File: config.mk
export PLATFORM = ihp-sg13g2
export DESIGN_NAME = flash_sample_streamer
export DESIGN_NICKNAME = d
export VERILOG_FILES = /design/src/rtl/flash_sample_streamer.sv
export SDC_FILE = /design/constraint.sdc
export NUM_CORES = 1
export LEC_CHECK = 0
export BUFFER_PORTS_ARGS = -buffer_cell sg13g2_buf_4
export CAP_MARGIN = 40
export CORE_MARGIN = 25
export CORE_UTILIZATION = 53
export CTS_CLUSTER_SIZE = 4
export DETAILED_ROUTE_END_ITERATION = 7
export GPL_ROUTABILITY_DRIVEN = 0
export PLACE_DENSITY = 0.74
export SETUP_SLACK_MARGIN = 0.5
export SLEW_MARGIN = 20
export SYNTH_ARGS = -nofsm -noshare
export SYNTH_HDL_FRONTEND = slang
export SYNTH_SLANG_ARGS = --single-unit
File: constraint.sdc
create_clock -name fetch_clock -period 1.5 [get_ports fetch_clock]
set_input_delay 0 -clock fetch_clock [delete_from_list [all_inputs] [get_ports fetch_clock]]
set_output_delay 0 -clock fetch_clock [all_outputs]
set_load 0.03 [all_outputs]
File: src/rtl/flash_sample_streamer.sv
// Flash-backed audio sample streamer: prefetches clip words over
// Avalon-MM and hands out one sample per consumer tick.
module flash_sample_streamer #(
   parameter int ADDR_W     = 23,
   parameter int DATA_W     = 32,
   parameter int SAMPLE_W   = 8,
   parameter int BASE       = 0,
   parameter int MAX_OFFSET = 16'h7FFF
) (
   input  logic                fetch_clock,
   input  logic                reset,
   input  logic                play,
   input  logic                reverse,
   input  logic                loop,
   input  logic                sample_tick,
   input  logic                flash_mem_waitrequest,
   input  logic [DATA_W-1:0]   flash_mem_readdata,
   input  logic                flash_mem_readdatavalid,
   output logic                flash_mem_read,
   output logic [ADDR_W-1:0]   flash_mem_address,
   output logic [SAMPLE_W-1:0] audio_out,
   output logic                audio_valid,
   output logic                done,
   output logic                underrun
);
   localparam int LANES  = DATA_W / SAMPLE_W;
   localparam int LANE_W = (LANES > 1) ? $clog2(LANES) : 1;
   localparam logic [ADDR_W-1:0] CLIP_FIRST = ADDR_W'(BASE);
   localparam logic [ADDR_W-1:0] CLIP_LAST  = ADDR_W'(BASE + MAX_OFFSET);
   localparam logic [LANE_W-1:0] LANE_TOP   = LANE_W'(LANES - 1);

   typedef enum logic {IDLE, RUN} play_state_t;
   typedef enum logic [1:0] {B_IDLE, B_REQ, B_WAIT} bus_state_t;

   play_state_t play_state, play_next;
   bus_state_t  bus_state, bus_next;

   logic              play_q, dir, stale, fetch_stop;
   logic [ADDR_W-1:0] fetch_addr;
   logic [DATA_W-1:0] cur_data, pre_data, lane_word;
   logic              cur_valid, pre_valid, cur_last, pre_last;
   logic [LANE_W-1:0] lane, lane_first;

   logic start, leave, issue, returned, load;
   logic consume, lane_end, finish, tick_miss, fetch_at_end;

   assign flash_mem_read = (bus_state == B_REQ);
   assign lane_word      = cur_data >> (int'(lane) * SAMPLE_W);
   assign lane_first     = dir ? LANE_TOP : '0;
   assign lane_end       = dir ? (lane == '0) : (lane == LANE_TOP);
   assign fetch_at_end   = dir ? (fetch_addr == CLIP_FIRST)
                               : (fetch_addr == CLIP_LAST);
   assign returned       = (bus_state == B_WAIT) && flash_mem_readdatavalid;

   always_comb begin
      play_next = play_state;
      bus_next  = bus_state;
      start     = 1'b0;
      leave     = 1'b0;
      issue     = 1'b0;
      consume   = 1'b0;
      finish    = 1'b0;
      tick_miss = 1'b0;
      unique case (play_state)
         IDLE: if (play && !play_q) begin
            start     = 1'b1;
            play_next = RUN;
         end
         RUN: if (!play) begin
            leave     = 1'b1;
            play_next = IDLE;
         end else if (sample_tick) begin
            if (cur_valid) begin
               consume = 1'b1;
               if (lane_end && cur_last && !loop) begin
                  finish    = 1'b1;
                  leave     = 1'b1;
                  play_next = IDLE;
               end
            end else begin
               tick_miss = 1'b1;
            end
         end
         default: play_next = IDLE;
      endcase
      // data landing after a stop or restart belongs to a dead session
      load = returned && (play_state == RUN) && !stale && !leave;
      unique case (bus_state)
         B_IDLE: if ((play_state == RUN) && !leave && !stale &&
                     (!cur_valid || !pre_valid) &&
                     (!fetch_stop || loop)) begin
            issue    = 1'b1;
            bus_next = B_REQ;
         end
         B_REQ:   if (!flash_mem_waitrequest) bus_next = B_WAIT;
         B_WAIT:  if (flash_mem_readdatavalid) bus_next = B_IDLE;
         default: bus_next = B_IDLE;
      endcase
   end

   always_ff @(posedge fetch_clock) begin
      if (reset) begin
         play_state        <= IDLE;
         bus_state         <= B_IDLE;
         play_q            <= 1'b0;
         dir               <= 1'b0;
         stale             <= 1'b0;
         fetch_stop        <= 1'b0;
         fetch_addr        <= CLIP_FIRST;
         flash_mem_address <= CLIP_FIRST;
         cur_data          <= '0;
         pre_data          <= '0;
         cur_valid         <= 1'b0;
         pre_valid         <= 1'b0;
         cur_last          <= 1'b0;
         pre_last          <= 1'b0;
         lane              <= '0;
         audio_out         <= '0;
         audio_valid       <= 1'b0;
         done              <= 1'b0;
         underrun          <= 1'b0;
      end else begin
         play_state  <= play_next;
         bus_state   <= bus_next;
         play_q      <= play;
         audio_valid <= 1'b0;
         done        <= finish;
         underrun    <= tick_miss;
         if (returned) stale <= 1'b0;
         if ((start || leave) && bus_state != B_IDLE && !returned)
            stale <= 1'b1;
         if (issue) flash_mem_address <= fetch_addr;
         if (start) begin
            dir        <= reverse;
            fetch_addr <= reverse ? CLIP_LAST : CLIP_FIRST;
            fetch_stop <= 1'b0;
            cur_valid  <= 1'b0;
            pre_valid  <= 1'b0;
         end
         if (consume) begin
            audio_out   <= lane_word[SAMPLE_W-1:0];
            audio_valid <= 1'b1;
            if (lane_end) begin
               cur_data  <= pre_data;
               cur_valid <= pre_valid;
               cur_last  <= pre_last;
               pre_valid <= 1'b0;
               lane      <= lane_first;
            end else begin
               lane <= dir ? lane - 1'b1 : lane + 1'b1;
            end
         end
         if (load) begin
            if (!cur_valid || (consume && lane_end && !pre_valid)) begin
               cur_data  <= flash_mem_readdata;
               cur_valid <= 1'b1;
               cur_last  <= fetch_at_end;
               lane      <= lane_first;
            end else begin
               pre_data  <= flash_mem_readdata;
               pre_valid <= 1'b1;
               pre_last  <= fetch_at_end;
            end
            if (fetch_at_end) begin
               fetch_addr <= dir ? CLIP_LAST : CLIP_FIRST;
               fetch_stop <= !loop;
            end else begin
               fetch_addr <= dir ? fetch_addr - 1'b1 : fetch_addr + 1'b1;
               fetch_stop <= 1'b0;
            end
         end
         if (leave) begin
            cur_valid <= 1'b0;
            pre_valid <= 1'b0;
         end
      end
   end
endmodule
==> results of run 1 <==
## flip-flops by register name, summed over array words and instances, names as in the netlist, 2 cells and up
| signal | flops |
|---|---|
| cur_data | 32 |
| bus_state | 2 |
| flash_mem_address | 23 |
| fetch_addr | 23 |
| audio_out | 8 |
| lane | 2 |
| pre_data | 32 |
## layout make-up
class	count	area, um^2
Clock inverter	6	32.7
Multi-Input combinational cell	627	7140
Timing Repair Buffer	301	4680
Inverter	14	81.6
Tie cell	134	973
Fill cell	852	4600
Clock buffer	49	1500
Sequential cell	134	6600
## metrics by stage
step | instance area (um^2) | total power, W | hold WS, ns
final | 21000 | 0.0101 | 0.0586
after global placement | 16100 | 0.00532 | 0.167
after detailed placement | 16100 | 0.00533 | 0.171
after CTS | 20200 | 0.00995 | 0.0266
after global routing | 21000 | 0.0103 | 0.0379
after floorplan | 15300 | 0.00521 | 0.0875
## power groups by stage
stage / clock (W) / sequential (W) / combinational, W
floorplan: 0 / 0.00494 / 0.000269
global route: 0.00475 / 0.00493 / 0.000625
global placement: 0 / 0.00495 / 0.000369
detailed placement: 0 / 0.00495 / 0.000372
CTS: 0.00452 / 0.00492 / 0.000511
finish: 0.00455 / 0.00492 / 0.000582
## logic make-up (layout without fill, tap and decap cells)
family                    count (synthesis)  count (layout)
and+or+nand+nor                         428             428
AOI/OAI and AO/OA                       150             150
xor gates and xnor gates                  2               2
DFF                                     134             134
other                                     1             134
buffers and inverters                    96             370
muxes                                    47              47
## worst max-delay path: cells and delay by family (launching register included)
family / cells / cell delay, ns
AND/OR/NAND/NOR: 4 / 0.39
AO/OA/AOI/OAI: 3 / 0.37
buffers and inverters: 3 / 0.35
flip-flops: 1 / 0.19
## cells in the final DEF (no fill, tap or decap), types with 8 or more instances in the layout
cell           count
a21oi_1           58
a21oi_2           39
a221oi_1           9
a22oi_1            8
and2_1             9
and4_1             8
buf_1             90
buf_16            36
buf_2             25
buf_4             81
buf_8             79
dfrbpq_1         117
dfrbpq_2          17
dlygate4sd3_1     39
inv_1             19
mux2_1            39
mux4_1             8
nand2_1           86
nand2_2           64
nand2b_1          16
nand3_1           15
nand4_1           10
nor2_1            50
nor2_2            76
nor3_2            47
o21ai_1           32
tiehi            134
## routing by layer
| layer | share of wire | wire (um) | up-vias |
|---|---|---|---|
| Metal1 | - | - | 3713 |
| Metal2 | 0.57 | 21200 | 3711 |
| Metal3 | 0.35 | 12900 | 414 |
| Metal4 | 0.079 | 2930 | 8 |
| Metal5 | 0.0020 | 74 | - |
## final timing paths
| kind | startpoint | endpoint | slack, ns | depth (start not counted) |
|---|---|---|---|---|
| worst max-delay path | lane[0] | pre_data[11] | 0.06 | 10 |
| worst min-delay path | reset | fetch_addr[22] | 0.06 | 5 |
| worst max register to register | lane[0] | pre_data[11] | 0.06 | 10 |
| worst min register to register | flash_mem_address[8] | flash_mem_address[8] | 0.30 | 2 |
## repair_timing
action,in CTS,in global routing
pin swaps,136,97
endpoints found under the hold margin,85,0
hold buffers,39,0
setup endpoints to repair,127,126
gates resized for setup,232,110
setup buffers,61,14
==> impl_metrics.tcl, run 1 <==
set metrics [dict create \
    status "finished, violations left" \
    violations "fanout limit" \
    die_x_um 212 \
    grt_antenna_before_repair 0 \
    fp.dieH_um 212 \
    finalNonFillerCells 1265 \
    drive_gt1_frac 0.376 \
    cts_sinks 134 \
    grt_max_degree 17 \
    crit_required_ns 1.73 \
    max_stage_delay_ns 0.19 \
    synthSimpleGateAreaFrac 0.277 \
    grt_use_total 0.0974 \
    yosysSeqAreaShare 0.472 \
    rsz0062_at_grt "yes" \
    drt-initial-drc-count 602 \
    clkPwrFrac 0.453 \
    drc_errors 0 \
    vdd_drop_max_mv 7.13 \
    metal3_usage 0.125 \
    clock_path_buffers 3 \
    synthFlopType "dfrbpq_1" \
    core_area_mm2 0.0256 \
    place_hpwl_um 21600 \
    vias_per_cell 6.20 \
    skew_ns 0.00673 \
    tap_cells 0 \
    port_buffers 74 \
    grt_pass1_wl_um 50800 \
    grt_overflow 0 \
    synth_xor_area_frac 0.00209 \
    drv_fanout 1 \
    ys_ff_latch 134 \
    ioPinCount 75 \
    ys_types 36 \
    p_int_w 0.00834 \
    synth_area_mm2 0.0139 \
    synthTopCellsByArea "dfrbpq_1 (47%), nand2_1 (7.7%), a21oi_1 (6.2%)" \
    clock_latency_ns 0.38 \
    htreeDepth 5 \
    rows 42 \
    synth_most_common_cell "nand2_1" \
    post-route-worst-setup-slack_ns 0.0603 \
    power_density_mw_per_mm2 479 \
    dp.cells 1096 \
    synthMuxAreaShare 0.0728 \
    drtPass1Iterations 7 \
    crit_type "reg2reg" \
    synth_compound_area_frac 0.104 \
    cp-start-kind "flip-flop" \
    leakagePower_nw 514 \
    tightest_slew_ns 0.277 \
    fin_util 0.821 \
    area_growth_pct 51.0 \
    post-place-ws_ns -0.0228 \
    crit_fanout 8 \
    fin_crit_sh 0.960 \
    synth_common_cells "nand2_1 (147), dfrbpq_1 (134), nor2_1 (111)" \
    grt_pass1_vias 7325 \
    die-area_mm2 0.0450 \
    path_clk_slew_ns 0.03 \
    maxSlewHeadroom 0.889 \
    cp_cell_sequence "nand2b_1, o21ai_1, nand2_2, o21ai_1, buf_2, or2_1, buf_8, buf_16, nand2_2, a21oi_2" \
    grt_use_metal2 0.276 \
    initial_utilization 0.544 \
    period_needed_ns 1.44 \
    cts_root_buf "buf_8" \
    slew_viol_final 0 \
    slowest_stage "dfrbpq_2" \
    wl_per_cell_um 29.3 \
    seq_power_share 0.490 \
    antenna_cells 0 \
    vias 7846 \
    yosys.area.top_type "dfrbpq_1" \
    max_freq_ghz 0.695 \
    grtUsagemetal4 0.00565 \
    hold_path_class "in2reg" \
    grt-busiest-layer "Metal2" \
    finalNetCount 1301 \
    combPwrFrac 0.058 \
    setup_tns_ns 0 \
    avgSynthCellArea_um2 16.2 \
    yosysTopAreaCellShare 0.472 \
    switchingPower_w 0.00172 \
    synth_comb_area_leader "simple AND/OR/NAND/NOR gates" \
    cts_tree "done" \
    max_cap_violations 0 \
    cp.arrival_ns 1.67 \
    end_kind "flip-flop" \
    detail-route-antenna-nets 0 \
    setup_viol 0 \
    synth_warnings 1 \
    hold_viol_final 0 \
    routed_wl_um 37100 \
    numCtsBuffers 49 \
    switching_share 0.171 \
    syn_inst 858 \
]
(Power assumes the default switching activity.)
==> run 2, diff against run 1 <==
Settings changed: CORE_UTILIZATION 53 to 45, PLACE_DENSITY 0.74 to unset, PLACE_DENSITY_LB_ADDON set to 0.25.
Clock period 1.5 ns to 1.3 ns, I/O delays scaled along.
==> run 2 against run 1 <==
  * The run ends with fanout limit, setup timing unresolved
  * Setup slack got worse by 0.14 ns
  * Die area rose by 13%
  * Sequential share of layout area fell by 1.1 points
  * Critical path depth rose by 1
  * Largest power group unchanged
==> impl_metrics.tcl, run 2 (synthesis gave the netlist of run 1 again) <==
set metrics [dict create \
    grt_use_total 0.0828 \
    rr_worst_depth 11 \
    drive_gt1_frac 0.409 \
    max_cap_violations 0 \
    multiInputGateArea_mm2 0.00737 \
    antenna_cells 0 \
    maxSlewHeadroom 0.900 \
    skew_ns 0.00650 \
    ioPinCount 75 \
    placed_area_mm2 0.0169 \
    tightest_slew_ns 0.250 \
    finalNetCount 1359 \
    metal3_length_um 12200 \
    rsz0062_at_grt "yes" \
    max_freq_ghz 0.724 \
    grt_pass1_wl_um 49100 \
    vias_per_cell 5.60 \
    die-area_mm2 0.0510 \
    cp.arrival_ns 1.62 \
    setup_viol 89 \
    numCtsBuffers 49 \
    crit_type "reg2reg" \
    initial_utilization 0.457 \
    cp_cell_sequence "nand2b_1, o21ai_1, buf_2, a21o_1, buf_8, nand2_2, buf_1, nor2_2, buf_8, nor2b_1, a21oi_2" \
    area_growth_pct 56.2 \
    crit_required_ns 1.54 \
    vias 7406 \
    r2r-start "lane[0]" \
    mostFrequentLayoutCell "tiehi" \
    rows 46 \
    routed_wl_um 33600 \
    cts_sinks 134 \
    max_stage_delay_ns 0.18 \
    seq_area_mm2 0.00660 \
    grt_antenna_before_repair 0 \
    holdPathEnd "fetch_addr[12]" \
    leakagePower_nw 763 \
    status "finished, violations left" \
    cts_tree "done" \
    path_delay_family "buffers and inverters" \
    top_regs "cur_data (32), pre_data (32)" \
    setup_tns_ns -3.88 \
    slowest_stage "dfrbpq_2" \
    worst-r2r-setup-slack_ns -0.08 \
    tap_cells 0 \
    end_kind "flip-flop" \
    core_area_mm2 0.0305 \
    die_x_um 226 \
    hold_viol_final 0 \
    fin_crit_sh 1.06 \
    drtPass1Iterations 5 \
    grt_max_degree 17 \
    wl_per_cell_um 25.4 \
    cts_root_buf "buf_8" \
    violations "fanout limit, setup timing" \
    grt_overflow 0 \
    fill_cells 1296 \
    crit_fanout 7 \
    finalPower_w 0.0116 \
    r2r-end "fetch_addr[21]" \
    hold_path_depth 4 \
    detail-route-antenna-nets 0 \
    place_hpwl_um 22700 \
    cp-start-kind "flip-flop" \
    final_cell_mix "tiehi (134), buf_1 (130), dfrbpq_1 (117)" \
    drt-initial-drc-count 337 \
    post-route-worst-setup-slack_ns -0.0808 \
    wl_metal2_um 19700 \
    path_common_cell "buf_8" \
    hold_path_class "in2reg" \
    hold_ws_ns 0.0524 \
    port_buffers 74 \
    metal4_length_um 1610 \
    clock_latency_ns 0.37 \
    drv_fanout 1 \
    fp.dieH_um 226 \
    path_clk_slew_ns 0.02 \
    period_needed_ns 1.38 \
    grt_pass1_vias 7284 \
    critPathBufInv 4 \
    fin_area_mm2 0.0217 \
    vdd_drop_max_mv 11.9 \
    htreeDepth 5 \
    clock_path_buffers 3 \
    drc_errors 0 \
    min-delay-start "reset" \
    slew_viol_final 0 \
    power_density_mw_per_mm2 533 \
]
## run 2: per-stage QoR
stage / cells / setup WS (ns) / util
2_1_floorplan: 991 / -0.0638 / -
3_3_place_gp: 1155 / -0.106 / 0.556
3_5_place_dp: 1155 / -0.0925 / 0.556
4_1_cts: 1297 / 0.00353 / 0.677
5_1_grt: 1323 / -0.151 / 0.714
6_report: 1323 / -0.0808 / 0.714
## run 2: what timing repair did
item	CTS	global route
hold buffers	40	1
pin swaps	87	89
setup buffers	47	25
cloned	0	0
setup endpoints to repair	132	133
endpoints found under the hold margin	81	2
resized for setup	218	133
## run 2: per-layer routing
layer,vias to the layer above,part of all wire,global-route usage
Metal3,236,0.36,0.111
Metal4,7,0.048,0.000257
Metal1,3839,-,-
Metal2,3324,0.59,0.234
Metal5,-,0.0016,0
## run 2: how the worst max path moves through the flow
stage	cells past startpoint	endpoint	startpoint	slack (ns)
after CTS	8	fetch_addr[17]	fetch_addr[20]	0.004
after detailed placement	10	fetch_addr[22]	dir	-0.09
final	11	fetch_addr[21]	lane[0]	-0.08
after global placement	9	cur_data[28]	lane[0]	-0.11
after global routing	9	fetch_addr[17]	play_state	-0.15
after floorplan	12	pre_data[10]	lane[0]	-0.06
## run 2: where the power goes
group	switching, W	internal, W
clock	0.00155	0.00366
sequential	0.0000322	0.00565
combinational	0.000360	0.000337
total	0.00194	0.00964
## run 2: tightest hold or removal path: stages
cell and delay (ns):
buf_4 0.07, buf_1 0.09, buf_2 0.14, a21oi_2 0.05
## run 2: final cells by class
class	instances	share of cell area
Clock buffer	49	0.0692
Clock inverter	6	0.00150
Inverter	14	0.00392
Multi-Input combinational cell	627	0.339
Sequential cell	134	0.303
Tie cell	134	0.0447
Timing Repair Buffer	359	0.238
==> run 3, diff against run 2 <==
Settings changed: MAX_ROUTING_LAYER set to Metal4, SETUP_SLACK_MARGIN 0.5 to 0.15.
==> run 3 against run 2 <==
  * The run still ends with fanout limit, setup timing unresolved
  * Hold slack better by 0.029 ns
  * Maximum frequency is 2.2% lower
  * First-iteration DRC count is 27% higher
  * Critical path depth is 2 lower
  * Register-to-register slack worse by 0.03 ns
  * Setup slack worse by 0.031 ns
  * Via count is 0.50% lower
  * Sequential cell count stayed put
  * Sequential share of layout area is 0.12 points higher
  * Combinational power hardly changed
  * Count of clock-buffer cells in the layout stayed put
==> impl_metrics.tcl, run 3 (synthesis gave the netlist of run 1 again) <==
set metrics [dict create \
    status "finished, violations left" \
    violations "fanout limit, setup timing" \
    leakagePower_nw 765 \
    drt-initial-drc-count 427 \
    drc_errors 0 \
    cp-start-kind "flip-flop" \
    detail-route-antenna-nets 0 \
    max_freq_ghz 0.708 \
    cp.arrival_ns 1.65 \
    finalNetCount 1343 \
    crit_type "reg2reg" \
    rows 46 \
    period_needed_ns 1.41 \
    fp.dieH_um 226 \
    grt_pass1_vias 7431 \
    post-route-worst-setup-slack_ns -0.112 \
    routed_wl_um 33500 \
    port_buffers 74 \
    metal4_length_um 1350 \
    grt_antenna_before_repair 0 \
    core_area_mm2 0.0305 \
    vias_per_cell 5.64 \
    grt_overflow 0 \
    end_kind "flip-flop" \
    antenna_cells 0 \
    final_cell_mix "tiehi (134), buf_1 (128), dfrbpq_1 (121)" \
    clock_path_buffers 3 \
    critPathBufInv 3 \
    mostFrequentLayoutCell "tiehi" \
    metal3_length_um 12200 \
    place_hpwl_um 23400 \
    wl_metal2_um 20000 \
    max_cap_violations 0 \
    cp_cell_sequence "nand2b_1, o21ai_1, buf_1, a21o_2, or2_1, buf_8, buf_1, nand2_1, a21oi_1" \
    drtPass1Iterations 5 \
    cts_tree "done" \
    vdd_drop_max_mv 19.9 \
    slew_viol_final 0 \
    fin_area_mm2 0.0216 \
    numCtsBuffers 49 \
    slowest_stage "dfrbpq_2" \
    hold_path_class "in2reg" \
    placed_area_mm2 0.0169 \
    drv_fanout 1 \
    clock_latency_ns 0.38 \
    grt_max_degree 17 \
    drive_gt1_frac 0.403 \
    setup_viol 100 \
    die-area_mm2 0.0510 \
    hold_ws_ns 0.0813 \
    setup_tns_ns -2.68 \
    path_clk_slew_ns 0.03 \
    skew_ns 0.0134 \
    hold_viol_final 0 \
    fin_crit_sh 1.09 \
    crit_fanout 8 \
    vias 7369 \
    die_x_um 226 \
    initial_utilization 0.457 \
    crit_required_ns 1.54 \
    ioPinCount 75 \
    tap_cells 0 \
    maxSlewHeadroom 0.899 \
    cts_root_buf "buf_8" \
    grt_pass1_wl_um 49900 \
    finalPower_w 0.0116 \
    max_stage_delay_ns 0.20 \
    power_density_mw_per_mm2 536 \
    grt_use_total 0.115 \
    rsz0062_at_grt "yes" \
    cts_sinks 134 \
    path_common_cell "buf_1" \
    htreeDepth 5 \
    area_growth_pct 55.4 \
    tightest_slew_ns 0.254 \
    top_regs "cur_data (32), pre_data (32)" \
    wl_per_cell_um 25.7 \
    path_delay_family "compound AO/OA/AOI/OAI gates" \
]
run 3: changes by cell type in the layout (fill, tap and decap cells not counted), moves of 4 or more:
cell / delta
buf_8: -8
a21oi_2: -13
nor3_1: +5
nor3_2: -5
nand2_2: +32
nor2_1: +6
buf_16: +5
dfrbpq_1: +4
nand2_1: -32
dfrbpq_2: -4
buf_2: -13
nor2_2: -6
a21oi_1: +13
run 3: timing repair:
item	in CTS	in global routing
setup endpoints to repair	127	127
pin swaps	96	75
gates resized for setup	203	144
gates cloned	0	0
hold buffers	40	0
endpoints found under the hold margin	83	0
setup buffers	37	14
run 3: layout make-up:
cell class / instances / area, um^2
clock inverter: 6 / 32.7
inverter: 14 / 76.2
timing repair buffer: 343 / 5110
sequential: 134 / 6590
tie: 134 / 973
multi-input combinational: 627 / 7340
fill: 1306 / 8830
clock buffer: 49 / 1500
run 3: worst reg2reg max path: cells and delay by family (launching register included):
kind,cells,stage delay [ns]
AO/OA/AOI/OAI,3,0.42
flip-flops,1,0.20
AND/OR/NAND/NOR,3,0.31
buffers and inverters,3,0.34
run 3: where the power goes:
| group | switching, W | internal, W | total [W] |
|---|---|---|---|
| logic | 0.000361 | 0.000332 | 0.000694 |
| registers | 0.0000290 | 0.00564 | 0.00567 |
| clock network | 0.00157 | 0.00366 | 0.00523 |
run 3: path summary, 6_finish.rpt:
check | from | to | slack [ns] | cells after the start
max | dir | pre_data[16] | -0.11 | 9
min | flash_mem_readdatavalid | stale | 0.08 | 6
max reg2reg | dir | pre_data[16] | -0.11 | 9
min reg2reg | flash_mem_address[13] | flash_mem_address[13] | 0.29 | 2
run 3: stage by stage:
| step | std cells | util | worst slack (ns) |
|---|---|---|---|
| 6_report | 1307 | 0.710 | -0.112 |
| 5_1_grt | 1307 | 0.710 | -0.199 |
| 3_3_place_gp | 1161 | 0.554 | -0.0592 |
| 4_1_cts | 1293 | 0.676 | -0.00154 |
| 2_1_floorplan | 991 | - | -0.0638 |
| 3_5_place_dp | 1161 | 0.554 | -0.0788 |
run 3: layer usage:
layer   vias to the layer above  track usage  share of wire
Metal3                      206        0.112           0.36
Metal4                        0      0.00120          0.040
Metal1                     3813            -              -
Metal2                     3350        0.232           0.60
Metal5                        -            -              0
